`config.mk`:
```
export PLATFORM = asap7
export DESIGN_NAME = fetch_unit_flat
export DESIGN_NICKNAME = d
export VERILOG_FILES = /design/src/rtl/fetch_unit_if.sv /design/src/rtl/fetch_unit.sv /design/src/flat_wrapper.sv
export SDC_FILE = /design/constraint.sdc
export NUM_CORES = 1
export LEC_CHECK = 0
export BUFFER_PORTS_ARGS = -buffer_cell BUFx2_ASAP7_75t_R
export CAP_MARGIN = 10
export CORE_ASPECT_RATIO = 0.8
export CORE_MARGIN = 1
export CORE_UTILIZATION = 47
export CORNER = TC
export CTS_BUF_LIST = BUFx16f_ASAP7_75t_R
export DETAILED_ROUTE_END_ITERATION = 8
export GPL_ROUTABILITY_DRIVEN = 0
export GPL_TIMING_DRIVEN = 0
export PLACE_DENSITY = 0.76
export SYNTH_ARGS = -nofsm -noshare
export SYNTH_HDL_FRONTEND = slang
export SYNTH_SLANG_ARGS = --single-unit
```
`constraint.sdc`:
```
# times in ps, capacitances in fF
create_clock -name clk -period 270 [get_ports clk]
set_input_delay 54 -clock clk [delete_from_list [all_inputs] [get_ports clk]]
set_output_delay 54 -clock clk [all_outputs]
set_load 2 [all_outputs]
```
`src/rtl/fetch_unit_if.sv`:
```
// Bundle of the fetch stage's memory-side, decode-side and control signals.
// The master modport is the fetch unit; the slave modport is memory/decode/controller.
interface fetch_unit_if #(
  parameter int XLEN = 32
);
  // Handshakes: a memory read is outstanding while mem_req=1, with mem_addr held stable.
  // It completes on the first cycle that mem_ack=1, when mem_rdata is valid. An instruction
  // is held while fetch_ready=1, with inst/inst_pc stable. It is consumed on the first cycle
  // that decode_ack=1, unless redirect_valid is also 1 in that cycle, in which case it is
  // dropped.
  logic            stall_fc;
  logic            redirect_valid;
  logic [XLEN-1:0] redirect_pc;
  logic            mem_req;
  logic [XLEN-1:0] mem_addr;
  logic            mem_ack;
  logic [XLEN-1:0] mem_rdata;
  logic            fetch_ready;
  logic [XLEN-1:0] inst;
  logic [XLEN-1:0] inst_pc;
  logic            decode_ack;
  logic [31:0]     fetch_count;

  modport master (
    input  stall_fc, redirect_valid, redirect_pc, mem_ack, mem_rdata, decode_ack,
    output mem_req, mem_addr, fetch_ready, inst, inst_pc, fetch_count
  );

  modport slave (
    output stall_fc, redirect_valid, redirect_pc, mem_ack, mem_rdata, decode_ack,
    input  mem_req, mem_addr, fetch_ready, inst, inst_pc, fetch_count
  );
endinterface

```
`src/rtl/fetch_unit.sv`:
```
// Instruction fetch stage: PC, single outstanding memory read, one-entry holding register.
// Optional delivered-instruction counter is built when FETCH_PERF_CNT_EN is defined.
module fetch_unit #(
  parameter int              XLEN     = 32,
  parameter logic [XLEN-1:0] RESET_PC = '0
) (
  input  logic         clk,
  input  logic         reset,
  fetch_unit_if.master bus,
  output logic [1:0]   dbg_state_o
);

  typedef enum logic [1:0] {
    S_IDLE = 2'd0,
    S_REQ  = 2'd1,
    S_HOLD = 2'd2
  } state_e;

  state_e          state_q;
  logic [XLEN-1:0] pc_q;
  logic [XLEN-1:0] pend_pc_q;
  logic            drop_q;
  logic [XLEN-1:0] inst_q;
  logic [XLEN-1:0] inst_pc_q;

  always_ff @(posedge clk) begin
    if (reset) begin
      state_q   <= S_IDLE;
      pc_q      <= RESET_PC;
      pend_pc_q <= '0;
      drop_q    <= 1'b0;
      inst_q    <= '0;
      inst_pc_q <= '0;
    end else begin
      case (state_q)
        S_IDLE: begin
          if (bus.redirect_valid) begin
            pc_q <= bus.redirect_pc;
          end else if (!bus.stall_fc) begin
            state_q <= S_REQ;
          end
        end
        S_REQ: begin
          // pc_q stays put until the ack so mem_addr is stable for the whole request.
          if (bus.mem_ack) begin
            if (drop_q || bus.redirect_valid) begin
              pc_q    <= bus.redirect_valid ? bus.redirect_pc : pend_pc_q;
              drop_q  <= 1'b0;
              state_q <= S_IDLE;
            end else begin
              inst_q    <= bus.mem_rdata;
              inst_pc_q <= pc_q;
              pc_q      <= pc_q + XLEN'(4);
              state_q   <= S_HOLD;
            end
          end else if (bus.redirect_valid) begin
            drop_q    <= 1'b1;
            pend_pc_q <= bus.redirect_pc;
          end
        end
        S_HOLD: begin
          if (bus.redirect_valid) begin
            pc_q    <= bus.redirect_pc;
            state_q <= S_IDLE;
          end else if (bus.decode_ack) begin
            state_q <= bus.stall_fc ? S_IDLE : S_REQ;
          end
        end
        default: state_q <= S_IDLE;
      endcase
    end
  end

  assign bus.mem_req     = (state_q == S_REQ);
  assign bus.mem_addr    = pc_q;
  assign bus.fetch_ready = (state_q == S_HOLD);
  assign bus.inst        = inst_q;
  assign bus.inst_pc     = inst_pc_q;
  assign dbg_state_o     = state_q;

`ifdef FETCH_PERF_CNT_EN
  logic [31:0] fetch_count_q;

  always_ff @(posedge clk) begin
    if (reset) begin
      fetch_count_q <= '0;
    end else if (state_q == S_HOLD && bus.decode_ack && !bus.redirect_valid) begin
      fetch_count_q <= fetch_count_q + 32'd1;
    end
  end

  assign bus.fetch_count = fetch_count_q;
`else
  assign bus.fetch_count = '0;
`endif

endmodule

```
`src/flat_wrapper.sv`:
```
// flat-port wrapper written by rule: the top's interface ports become plain ports
module fetch_unit_flat 
#(
  parameter int              XLEN     = 32,
  parameter logic [XLEN-1:0] RESET_PC = '0
)
  (clk, reset, dbg_state_o, bus_stall_fc, bus_redirect_valid, bus_redirect_pc, bus_mem_ack, bus_mem_rdata, bus_decode_ack, bus_mem_req, bus_mem_addr, bus_fetch_ready, bus_inst, bus_inst_pc, bus_fetch_count);
  fetch_unit_if #(.XLEN(XLEN)) bus_i ();
  input  logic clk;
  input  logic reset;
  output logic [1:0] dbg_state_o;
  input wire logic [$bits(bus_i.stall_fc)-1:0] bus_stall_fc;
  input wire logic [$bits(bus_i.redirect_valid)-1:0] bus_redirect_valid;
  input wire logic [$bits(bus_i.redirect_pc)-1:0] bus_redirect_pc;
  input wire logic [$bits(bus_i.mem_ack)-1:0] bus_mem_ack;
  input wire logic [$bits(bus_i.mem_rdata)-1:0] bus_mem_rdata;
  input wire logic [$bits(bus_i.decode_ack)-1:0] bus_decode_ack;
  output wire logic [$bits(bus_i.mem_req)-1:0] bus_mem_req;
  output wire logic [$bits(bus_i.mem_addr)-1:0] bus_mem_addr;
  output wire logic [$bits(bus_i.fetch_ready)-1:0] bus_fetch_ready;
  output wire logic [$bits(bus_i.inst)-1:0] bus_inst;
  output wire logic [$bits(bus_i.inst_pc)-1:0] bus_inst_pc;
  output wire logic [$bits(bus_i.fetch_count)-1:0] bus_fetch_count;
  assign bus_i.stall_fc = bus_stall_fc;
  assign bus_i.redirect_valid = bus_redirect_valid;
  assign bus_i.redirect_pc = bus_redirect_pc;
  assign bus_i.mem_ack = bus_mem_ack;
  assign bus_i.mem_rdata = bus_mem_rdata;
  assign bus_i.decode_ack = bus_decode_ack;
  assign bus_mem_req = bus_i.mem_req;
  assign bus_mem_addr = bus_i.mem_addr;
  assign bus_fetch_ready = bus_i.fetch_ready;
  assign bus_inst = bus_i.inst;
  assign bus_inst_pc = bus_i.inst_pc;
  assign bus_fetch_count = bus_i.fetch_count;
  fetch_unit #(.XLEN(XLEN), .RESET_PC(RESET_PC)) u_core (.clk(clk), .reset(reset), .bus(bus_i), .dbg_state_o(dbg_state_o));
endmodule
```
Word level (Yosys, flattened, before mapping)
Index checks and enable logic that the tools add are counted.
{"block": "word_totals", "rom_bits": 0, "reg_bits": 131, "mem_count": 0, "elab_cells": 43, "input_bits": 70, "output_inout_bits": 132, "latchBits": 0, "ramBits": 0}
{"block": "classes", "shift": 0, "bitwise_logic": 2, "n_reduce_logical": 10, "addsub": 1, "mux": 16, "n_eq_ne": 8, "order_cmp": 0, "div": 0, "n_mul": 0}
{"cell": "32-bit two-way mux", "count": 4}
{"cell": "32-bit case mux with 2 select lines", "count": 1}
{"cell": "32-bit by 3-bit adder with 32-bit output (second input constant)", "count": 1}
{"cell": "2-bit two-way mux", "count": 6}
{"cell": "3-bit AND reduction", "count": 3}
{"cell": "2-bit inequality test (second input constant)", "count": 3}
{"cell": "2-bit case mux with 3 select lines", "count": 1}
{"cell": "1-bit two-way mux", "count": 4}
{"cell": "2-bit by 1-bit inequality test with 1-bit output (second input constant)", "count": 2}
{"cell": "4-bit AND reduction", "count": 1}
{"cell": "2-bit nonzero test", "count": 2}
{"cell": "3-bit inequality test (second input constant)", "count": 1}
{"cell": "2-bit by 1-bit equality test with 1-bit output (second input constant)", "count": 1}
{"cell": "2-bit equality test (second input constant)", "count": 1}
{"cell": "2-bit zero test", "count": 1}
{"cell": "1-bit inverter", "count": 2}
{"cell": "2-bit AND reduction", "count": 1}
{"cell": "2-bit OR reduction", "count": 1}
{"cell": "1-bit logical OR", "count": 1}

Depth between registers and ports, before layout
Gate-level depths: netlist (run 1).
{"block": "depth", "depth_word": 4, "ltp_mapped": 8, "depth_no_buf": 5}

Least setup slack after synthesis (run 1)
OpenSTA, ideal clock, no wires.
{"block": "synth_timing", "path_kind": "register to register", "start": "register u_core.pc_q[2] (netlist: u_core.bus.mem_addr[2])", "end": "register u_core.pc_q[16] (netlist: u_core.bus.mem_addr[16])", "n_path_buf": 2, "path_slack_ps": -34.8, "stages_incl_launch_ff": 8, "arrival_ps": 283.4, "setup_time_ps": 21.4, "t_required_ps": 248.6, "synth_period_minus_slack_ps": 304.8, "cell_sequence": "DFFHQNx1 -> OR4x1 -> BUFx3 -> OR4x1 -> BUFx2 -> OR3x1 -> OA211x2 -> OAI22x1"}
{"block": "synth_between", "elab_chain_len": 4}
{"element": "start, declared", "line": "fetch_unit.sv:20", "rtl": "logic [XLEN-1:0] pc_q;"}
{"element": "start signal, assigned", "line": "fetch_unit.sv:38", "rtl": "pc_q <= bus.redirect_pc;"}
{"element": "start signal, assigned", "line": "fetch_unit.sv:47", "rtl": "pc_q <= bus.redirect_valid ? bus.redirect_pc : pend_pc_q;"}
{"element": "start signal, assigned", "line": "fetch_unit.sv:53", "rtl": "pc_q <= pc_q + XLEN'(4);"}
{"element": "32-bit by 3-bit adder with 32-bit output", "line": "fetch_unit.sv:53"}
{"element": "32-bit two-way mux", "line": "fetch_unit.sv:46", "rtl": "if (drop_q || bus.redirect_valid) begin"}
{"element": "32-bit two-way mux", "line": "fetch_unit.sv:45", "rtl": "if (bus.mem_ack) begin"}
{"element": "32-bit case mux with 2 select lines", "line": "fetch_unit.sv:35", "rtl": "case (state_q)"}
Every way passes these cells. The select of a mux whose other input is x is not followed.
A chain may end at the register's enable or synchronous reset.

Worst setup path in the final report (run 1)
{"block": "layout_timing", "start": "register u_core.pc_q[11] (netlist: u_core.bus.mem_addr[11])", "end": "register u_core.pc_q[31] (netlist: u_core.bus.mem_addr[31])"}
The elaborated chain is that of the path after synthesis.

==> summary.md, run 1 <==
| Metric | Value |
|---|---|
| CTS buffer count | `17` |
| CTS root buf | `BUFx16f_ASAP7_75t_R` |
| Vias in the first global route | `7425` |
| Chip Height | `14.9 µm` |
| Period utilization | `1.12` |
| Bufs on Longest Clock Path | `2` |
| Floorplan Core Area | `204 µm²` |
| Initial Utilization | `0.481` |
| Placed Instances | `1105` |
| Final instance area | `131 µm²` |
| Category of the critical setup timing path | `flop to flop` |
| Clock tree sinks | `131` |
| Overflow after GRT | `0` |
| Violated checks | `setup timing` |
| Fraction of layout cells with a size suffix above 1 | `0.475` |
| Proportion of total power due to net switching | `0.263` |
| Top post-synthesis cells by area | `DFFHQNx1_ASAP7_75t_R (39%), OA211x2_ASAP7_75t_R (13%), BUFx2_ASAP7_75t_R (7.4%)` |
| Nature of the critical path startpoint | `flop` |
| Outcome | `finished with violations` |
| Power Total | `1640 µW` |
| Proportion of power drawn by combinational gates | `0.152` |
| Portion of total power attributed to sequential cells | `0.385` |
| Clock tree from TritonCTS | `built` |
| Leading cell types in the layout, fill and taps excluded | `BUFx2_ASAP7_75t_R (225), DFFHQNx1_ASAP7_75t_R (129), INVx1_ASAP7_75t_R (124), OA211x2_ASAP7_75t_R (107), OR3x1_ASAP7_75t_R (75)` |
| Initial DRT Pass Iterations | `4` |
| Post-detailed-routing wire length | `2810 µm` |
| Synth-to-layout area growth | `33.2%` |
| Routed Antenna Nets | `0` |
| Count of buffers inserted at the top-level ports | `169` |
| # fillers | `1069` |
| Final Instance Count excl. Fillers | `1190` |
| Drt initial violations | `196` |
| Max Freq | `3300 MHz` |
| Tot GR Track Use | `0.118` |
| Synthesized cell area | `98.2 µm²` |
| Hold bufs inserted after CTS | `0` |
| Setup TNS after final layout | `-953 ps` |
| Arr. time, crit path | `353 ps` |
| Data required time of the critical path | `321 ps` |
| H-tree level count | `4` |
| CP max FO | `6` |
| Type of the tightest min-delay check | `input pin to flop` |
| Count of endpoints failing hold in the final timing report | `0` |
| Power per cell area | `12500 nW/µm²` |
| Share of power burned in the clock network | `0.463` |
| Min Tclk post-route | `303 ps` |
| WL M3 | `1210 µm` |
| Total via count in the routed design | `8849` |
| Endpoint class of the critical path | `flop` |
| Slack of the critical path | `-32.6 ps` |
| Total placed instance area | `115 µm²` |
| First-pass GRT wire length | `4020 µm` |
| Routed length on M2 | `1030 µm` |
| Antenna diode instance count | `0` |
| Via density per instance | `7.44` |
| Area enclosed by the die boundary | `271 µm²` |
| Number of maximum-capacitance constraint violations | `0` |
| Internal portion of total power | `1210 µW` |
| Worst Clk Skew | `6.43 ps` |
| Count of final setup violators | `90` |
| Syn_area_per_cell | `0.121 µm²` |
| Place WS | `-50.8 ps` |
| Residual DRC count | `0` |
| Leak Pwr | `0.140 µW` |
| Post-synthesis sequential area ratio | `0.389` |
| Die extent in x | `18.2 µm` |
| Final Net Count | `1154` |
| Worst max-slew margin expressed relative to the limit | `0.741` |
| Max-slew violations | `0` |
| Maximum number of pins on one net before global-route repair | `17` |
| Std-Cell Rows | `47` |
| Tightest Pin Transition | `82.9 ps` |
| Net switching power figure | `430 µW` |
| Area fraction of the dominant cell type after synthesis | `0.389` |
| Most common cell after layout, fill and taps aside | `BUFx2_ASAP7_75t_R` |
| Instance count of the mapped netlist | `811` |
| Count of synthesis-stage warnings from yosys | `1` |
| VDD IR-drop max | `10100 µV` |
| Half-perimeter wire length after placement | `2000 µm` |
| Flip-flop and latch count after synthesis | `131` |
| Sum of M4 wire segment lengths after detailed routing | `463 µm` |
| Distinct cells, synth | `28` |
| Worst-Skew Late Latency | `61 ps` |
| Biggest area consumer among synthesized cells | `DFFHQNx1_ASAP7_75t_R` |
| I/O pin cnt | `202` |
| Setup repair after global routing missed its margin | `true` |
| Post-CTS clock slew at the launch and capture registers of the worst setup and hold paths | `13 ps` |
| Wire length per cell | `2.36 µm` |
path summary, 6_finish.rpt:
kind	start	to	slack (ps)	cells after the start
setup reg to reg	u_core.bus.mem_addr[11]	u_core.bus.mem_addr[31]	-33	7
setup / recovery	u_core.bus.mem_addr[11]	u_core.bus.mem_addr[31]	-33	7
hold reg to reg	u_core.bus.mem_addr[0]	u_core.bus.mem_addr[0]	59	1
hold / removal	bus_mem_rdata[27]	u_core.bus.inst[27]	25	2
metrics by stage:
step / utilization / hold slack, ps
floorplan: - / 56.6
global placement: 0.562 / 58.8
detailed placement: 0.562 / 59.4
CTS: 0.616 / 24.3
global route: 0.640 / 23.3
finish: 0.640 / 25.3
metal layers:
| metal | track usage | part of all wire | vias to the layer above |
|---|---|---|---|
| M5 | 0.0315 | 0.036 | 4 |
| M2 | 0.293 | 0.37 | 4533 |
| M6 | 0 | 0.00036 | 0 |
| M3 | 0.205 | 0.43 | 858 |
| M1 | - | - | 3311 |
| M7 | 0 | 0 | - |
| M4 | 0.0550 | 0.17 | 143 |
cells by family after synthesis:
logic type | count (synthesis) | share of synthesized area
AO/OA/AOI/OAI | 236 | 0.278
flip-flops | 131 | 0.389
buffers and inverters | 231 | 0.134
other | 1 | 0.000445
AND/OR/NAND/NOR | 212 | 0.199
area by class of cell:
cell class / count / area [µm²] / share of cell area
multi-input combinational: 449 / 47.4 / 0.362
sequential: 131 / 38.2 / 0.292
timing repair buffer: 224 / 18.4 / 0.141
buffer: 101 / 10.1 / 0.0775
clock buffer: 18 / 5.77 / 0.0442
inverter: 128 / 5.73 / 0.0438
tap: 94 / 2.74 / 0.0210
tie: 32 / 1.40 / 0.0107
clock inverter: 13 / 1.01 / 0.00769
registers in the layout, indices dropped and copies added, names as in the netlist:
signal	count
u_core.bus.inst	32
u_core.bus.inst_pc	32
u_core.bus.mem_addr	32
u_core.pend_pc_q	32
u_core.dbg_state_o	2
u_core.drop_q	1
synthesized netlist by cell type:
cell type	n
DFFHQNx1_ASAP7_75t_R	131
INVx1_ASAP7_75t_R	128
OA211x2_ASAP7_75t_R	107
BUFx2_ASAP7_75t_R	100
OR3x1_ASAP7_75t_R	76
AO21x1_ASAP7_75t_R	55
NAND2x1_ASAP7_75t_R	49
OA21x2_ASAP7_75t_R	22
OR4x1_ASAP7_75t_R	20
AND2x2_ASAP7_75t_R	14
NOR2x1_ASAP7_75t_R	12
AOI21x1_ASAP7_75t_R	11
OR5x1_ASAP7_75t_R	11
AND3x1_ASAP7_75t_R	10
OR2x2_ASAP7_75t_R	9
AO221x1_ASAP7_75t_R	8
AO32x1_ASAP7_75t_R	8
AOI211x1_ASAP7_75t_R	8
AOI221x1_ASAP7_75t_R	8
OAI21x1_ASAP7_75t_R	5
AND4x1_ASAP7_75t_R	4
AND5x1_ASAP7_75t_R	4
BUFx3_ASAP7_75t_R	3
NOR3x1_ASAP7_75t_R	3
OA31x2_ASAP7_75t_R	2
AOI22x1_ASAP7_75t_R	1
OAI22x1_ASAP7_75t_R	1
TIELOx1_ASAP7_75t_R	1
power by group through the flow:
stage / registers, µW / clock network (µW) / logic (µW)
3_3_place_gp: 645 / 0 / 212
4_1_cts: 631 / 759 / 227
6_report: 630 / 758 / 249
5_1_grt: 630 / 781 / 259
3_5_place_dp: 645 / 0 / 213
2_1_floorplan: 643 / 0 / 150
what timing repair did:
| item | CTS | global route |
|---|---|---|
| pin swaps | 15 | 82 |
| endpoints found under the setup margin | 127 | 112 |
| gates resized for setup | 81 | 57 |
| gates cloned | 3 | 9 |
| setup buffers | 18 | 27 |
worst max-delay path: stages, from the launching register on:
cell and delay, ps:
DFFHQNx1_ASAP7_75t_R 64, OR4x1_ASAP7_75t_R 46, OR4x1_ASAP7_75t_R 48, BUFx6f_ASAP7_75t_R 26, BUFx6f_ASAP7_75t_R 19, OR3x1_ASAP7_75t_R 34
AND3x1_ASAP7_75t_R 21, OR4x1_ASAP7_75t_R 32
Note: power is estimated with default switching activity, not from simulation.
==> run 2, diff against run 1 <==
--- a/config.mk
+++ b/config.mk
@@ -5,6 +5,7 @@
 export SDC_FILE = /design/constraint.sdc
 export NUM_CORES = 1
 export LEC_CHECK = 0
+export ABC_AREA = 1
 export BUFFER_PORTS_ARGS = -buffer_cell BUFx2_ASAP7_75t_R
 export CAP_MARGIN = 10
 export CORE_ASPECT_RATIO = 0.8
@@ -15,7 +16,7 @@
 export DETAILED_ROUTE_END_ITERATION = 8
 export GPL_ROUTABILITY_DRIVEN = 0
 export GPL_TIMING_DRIVEN = 0
-export PLACE_DENSITY = 0.76
+export PLACE_DENSITY = 0.75
 export SYNTH_ARGS = -nofsm -noshare
 export SYNTH_HDL_FRONTEND = slang
 export SYNTH_SLANG_ARGS = --single-unit
==> summary.md, run 2 <==
| Metric | Value |
|---|---|
| Outcome | `finished with violations` |
| Violated checks | `setup timing` |
| Data required time of the critical path | `314 ps (-7 ps)` |
| Final Net Count | `1186 (+2.8%)` |
| Total via count in the routed design | `8544 (-3.4%)` |
| Syn_area_per_cell | `0.121 µm² (+0.12%)` |
| Top routing layer in use | `M5` |
| Hold depth | `2 (unchanged)` |
| WL M3 | `1160 µm (-3.9%)` |
| Max-slew violations | `0 (unchanged)` |
| Maximum number of pins on one net before global-route repair | `17 (unchanged)` |
| Nature of the critical path startpoint | `flop` |
| Final instance area | `133 µm² (+1.4%)` |
| VDD IR-drop max | `6320 µV (-38%)` |
| Number of maximum-capacitance constraint violations | `0 (unchanged)` |
| Residual DRC count | `0 (unchanged)` |
| Area enclosed by the die boundary | `292 µm² (+7.7%)` |
| Commonest cells in the synthesized netlist | `OA21x2_ASAP7_75t_R (150), DFFHQNx1_ASAP7_75t_R (131), INVx1_ASAP7_75t_R (122), NAND2x1_ASAP7_75t_R (96), BUFx2_ASAP7_75t_R (79)` |
| Biggest area consumer among synthesized cells | `DFFHQNx1_ASAP7_75t_R` |
| Antenna diode instance count | `0 (unchanged)` |
| Initial Utilization | `0.481 (about the same)` |
| Proportion of total power due to net switching | `0.291 (+0.0281)` |
| Tot GR Track Use | `0.107 (-0.0109)` |
| Arr. time, crit path | `323 ps (-31 ps)` |
| Net switching power figure | `532 µW (+24%)` |
| Slack of the critical path | `-8.93 ps (+23.7 ps)` |
| Setup slack, reg-to-reg | `-9 ps (+24 ps)` |
| Most common cell after layout, fill and taps aside | `BUFx2_ASAP7_75t_R` |
| Setup TNS after final layout | `-90.8 ps (+863 ps)` |
| Worst Hold Launch | `bus_mem_rdata[30]` |
| Worst reg2reg path startpoint | `u_core.dbg_state_o[1]` |
| I/O pin cnt | `202 (unchanged)` |
| Distinct cells, synth | `32 (+14%)` |
| Flip-flop and latch count after synthesis | `131 (unchanged)` |
| Instance count of the mapped netlist | `881 (+8.6%)` |
| Total placed instance area | `123 µm² (+7.3%)` |
| Utilization after layout | `0.597 (-0.0433)` |
| H-tree level count | `4 (unchanged)` |
| Die extent in x | `18.9 µm (+3.8%)` |
| Count of buffers inserted at the top-level ports | `167 (-1.2%)` |
| Reg-to-reg critical path endpoint | `u_core.bus.mem_addr[10]` |
| Routed length on M2 | `1060 µm (+2.8%)` |
| Category of the critical setup timing path | `flop to flop` |
| Synth-to-layout area growth | `24.2%` |
| Endpoint class of the critical path | `flop` |
| Via density per instance | `6.96 (-6.4%)` |
| Half-perimeter wire length after placement | `2030 µm (+1.7%)` |
| Post-CTS clock slew at the launch and capture registers of the worst setup and hold paths | `12 ps (about the same)` |
| Overflow after GRT | `0 (unchanged)` |
| Tightest Pin Transition | `64.8 ps (-18.1 ps)` |
| First-pass GRT wire length | `4010 µm (-0.37%)` |
| Std-Cell Rows | `49 (+4.3%)` |
| Share of async-settable or async-resettable flops after synthesis | `0 (unchanged)` |
| CTS buffer count | `17 (unchanged)` |
| Fraction of layout cells with a size suffix above 1 | `0.456 (-0.0192)` |
| Vias in the first global route | `7888 (+6.2%)` |
| Top post-synthesis cells by area | `DFFHQNx1_ASAP7_75t_R (36%), OA21x2_ASAP7_75t_R (14%), NAND2x1_ASAP7_75t_R (7.9%)` |
| Count of synthesis-stage warnings from yosys | `1 (unchanged)` |
| Worst max-slew margin expressed relative to the limit | `0.798 (+0.0567)` |
| Hold Path Sink | `u_core.bus.inst[30]` |
| Min Tclk post-route | `279 ps (-23.7 ps)` |
| Routed Antenna Nets | `0 (unchanged)` |
| # fillers | `1205 (+13%)` |
| Post-synthesis sequential area ratio | `0.358 (-0.0313)` |
| Portion of total power attributed to sequential cells | `0.375 (-0.010)` |
| Chip Height | `15.5 µm (+3.7%)` |
| Area fraction of the dominant cell type after synthesis | `0.358 (-0.0313)` |
| Setup repair after global routing missed its margin | `true` |
| Drt initial violations | `158 (-19%)` |
| Max Freq | `3590 MHz (+8.5%)` |
| Clock tree sinks | `131 (unchanged)` |
| Count of endpoints failing hold in the final timing report | `0 (unchanged)` |
| Hold bufs inserted after CTS | `0 (unchanged)` |
| Most common cell in the netlist | `OA21x2_ASAP7_75t_R` |
| Type of the tightest min-delay check | `input pin to flop` |
| Clock tree from TritonCTS | `built` |
| CP max FO | `7 (+1)` |
| Bufs on Longest Clock Path | `2 (unchanged)` |
| Floorplan Core Area | `222 µm² (+8.8%)` |
| Wire length per cell | `2.13 µm (-9.6%)` |
| Top_reg_cell synth | `DFFHQNx1_ASAP7_75t_R` |
| Share of power burned in the clock network | `0.414 (-0.049)` |
| R2r worst-path depth | `9 (+2)` |
| Proportion of power drawn by combinational gates | `0.211 (+0.059)` |
| Period utilization | `1.03 (-0.0878)` |
| Internal portion of total power | `1300 µW (+7.4%)` |
| Place WS | `-19.3 ps (+31.4 ps)` |
| Synthesized cell area | `107 µm² (+8.8%)` |
| Worst-Skew Late Latency | `60 ps (about the same)` |
| Leading cell types in the layout, fill and taps excluded | `BUFx2_ASAP7_75t_R (231), OA21x2_ASAP7_75t_R (150), DFFHQNx1_ASAP7_75t_R (130), INVx1_ASAP7_75t_R (122), NAND2x1_ASAP7_75t_R (94)` |
| Worst Clk Skew | `6.08 ps (-0.348 ps)` |
| Initial DRT Pass Iterations | `4 (unchanged)` |
| Leak Pwr | `0.129 µW (-8.1%)` |
| CTS root buf | `BUFx16f_ASAP7_75t_R` |
| Sum of M4 wire segment lengths after detailed routing | `285 µm (-38%)` |
| Power per cell area | `13800 nW/µm² (+10%)` |
| Count of final setup violators | `15 (-83%)` |
| Post-detailed-routing wire length | `2620 µm (-6.8%)` |
-- run 2: changes by cell type after synthesis, sizes merged, moves of 20 or more --
cell | previous run | this run
OA21 | 22 | 150
OA211 | 107 | 25
OR3 | 76 | 5
NAND2 | 49 | 100
NOR2 | 12 | 63
AOI21 | 11 | 43
OAI21 | 5 | 25
-- run 2: layout make-up --
class	instances	area (µm²)	area share
Clock inverter	14	1.05	0.00791
Tie cell	32	1.40	0.0106
Sequential cell	131	38.2	0.288
Clock buffer	18	5.77	0.0435
Timing Repair Buffer	185	14.0	0.106
Multi-Input combinational cell	534	56.3	0.424
Inverter	126	5.61	0.0423
Tap cell	98	2.86	0.0215
Buffer	89	7.41	0.0558
-- run 2: logic make-up (layout without fill, tap and decap cells) --
logic type	after synthesis	in the layout	share of synthesized area
xor+xnor	3	3	0.00450
other cells	1	32	0.000410
flops	131	131	0.358
simple gates	197	197	0.173
compound gates	334	334	0.347
buf+inv	215	432	0.118
-- run 2: power groups by stage --
stage          sequential (µW)  clock (µW)  combinational, µW
6_report                   685         756                386
4_1_cts                    685         761                376
3_3_place_gp               699           0                365
3_5_place_dp               699           0                368
2_1_floorplan              694           0                279
5_1_grt                    687         780                403
-- run 2: worst max-delay path by stage --
stage	slack (ps)	end	cells past startpoint	from
2_1_floorplan	0.1	u_core.bus.mem_addr[10]	9	u_core.dbg_state_o[1]
3_3_place_gp	-20	u_core.bus.mem_addr[7]	9	u_core.dbg_state_o[1]
3_5_place_dp	-19	u_core.bus.inst[28]	8	u_core.dbg_state_o[1]
4_1_cts	-5	u_core.bus.mem_addr[10]	9	u_core.dbg_state_o[1]
5_1_grt	-16	u_core.bus.mem_addr[4]	9	u_core.dbg_state_o[0]
6_report	-9	u_core.bus.mem_addr[10]	9	u_core.dbg_state_o[1]
-- run 2: timing repair --
action                                 4_1_cts  5_1_grt
gates resized for setup                     17       18
setup endpoints to repair                  120      104
setup buffers                                7        9
endpoints found under the hold margin        0        0
pin swaps                                    3        8
gates cloned                                 1        1
-- run 2: worst max-delay path, cell delays in order (launching register included) --
cell and delay [ps]:
DFFHQNx2_ASAP7_75t_R 67, INVx4_ASAP7_75t_R 13, NOR2x2_ASAP7_75t_R 17, NAND2x2_ASAP7_75t_R 21
OAI21x1_ASAP7_75t_R 29, INVx2_ASAP7_75t_R 27, BUFx6f_ASAP7_75t_R 27, NOR2x1_ASAP7_75t_R 14
OR3x1_ASAP7_75t_R 30, AOI21x1_ASAP7_75t_R 13
-- run 2: per-layer routing --
metal	track usage	up-vias
M2	0.259	4502
M1	-	3308
M5	0.0324	0
M7	0	-
M3	0.197	598
M6	0	0
M4	0.0377	136
-- run 2: per-stage QoR --
step / cells / power (µW) / hold WS (ps)
after floorplan: 912 / 973 / 51.1
after global placement: 1177 / 1060 / 52.0
after detailed placement: 1177 / 1070 / 52.7
after CTS: 1217 / 1820 / 14.3
after global routing: 1227 / 1870 / 16.1
final: 1227 / 1830 / 18.4
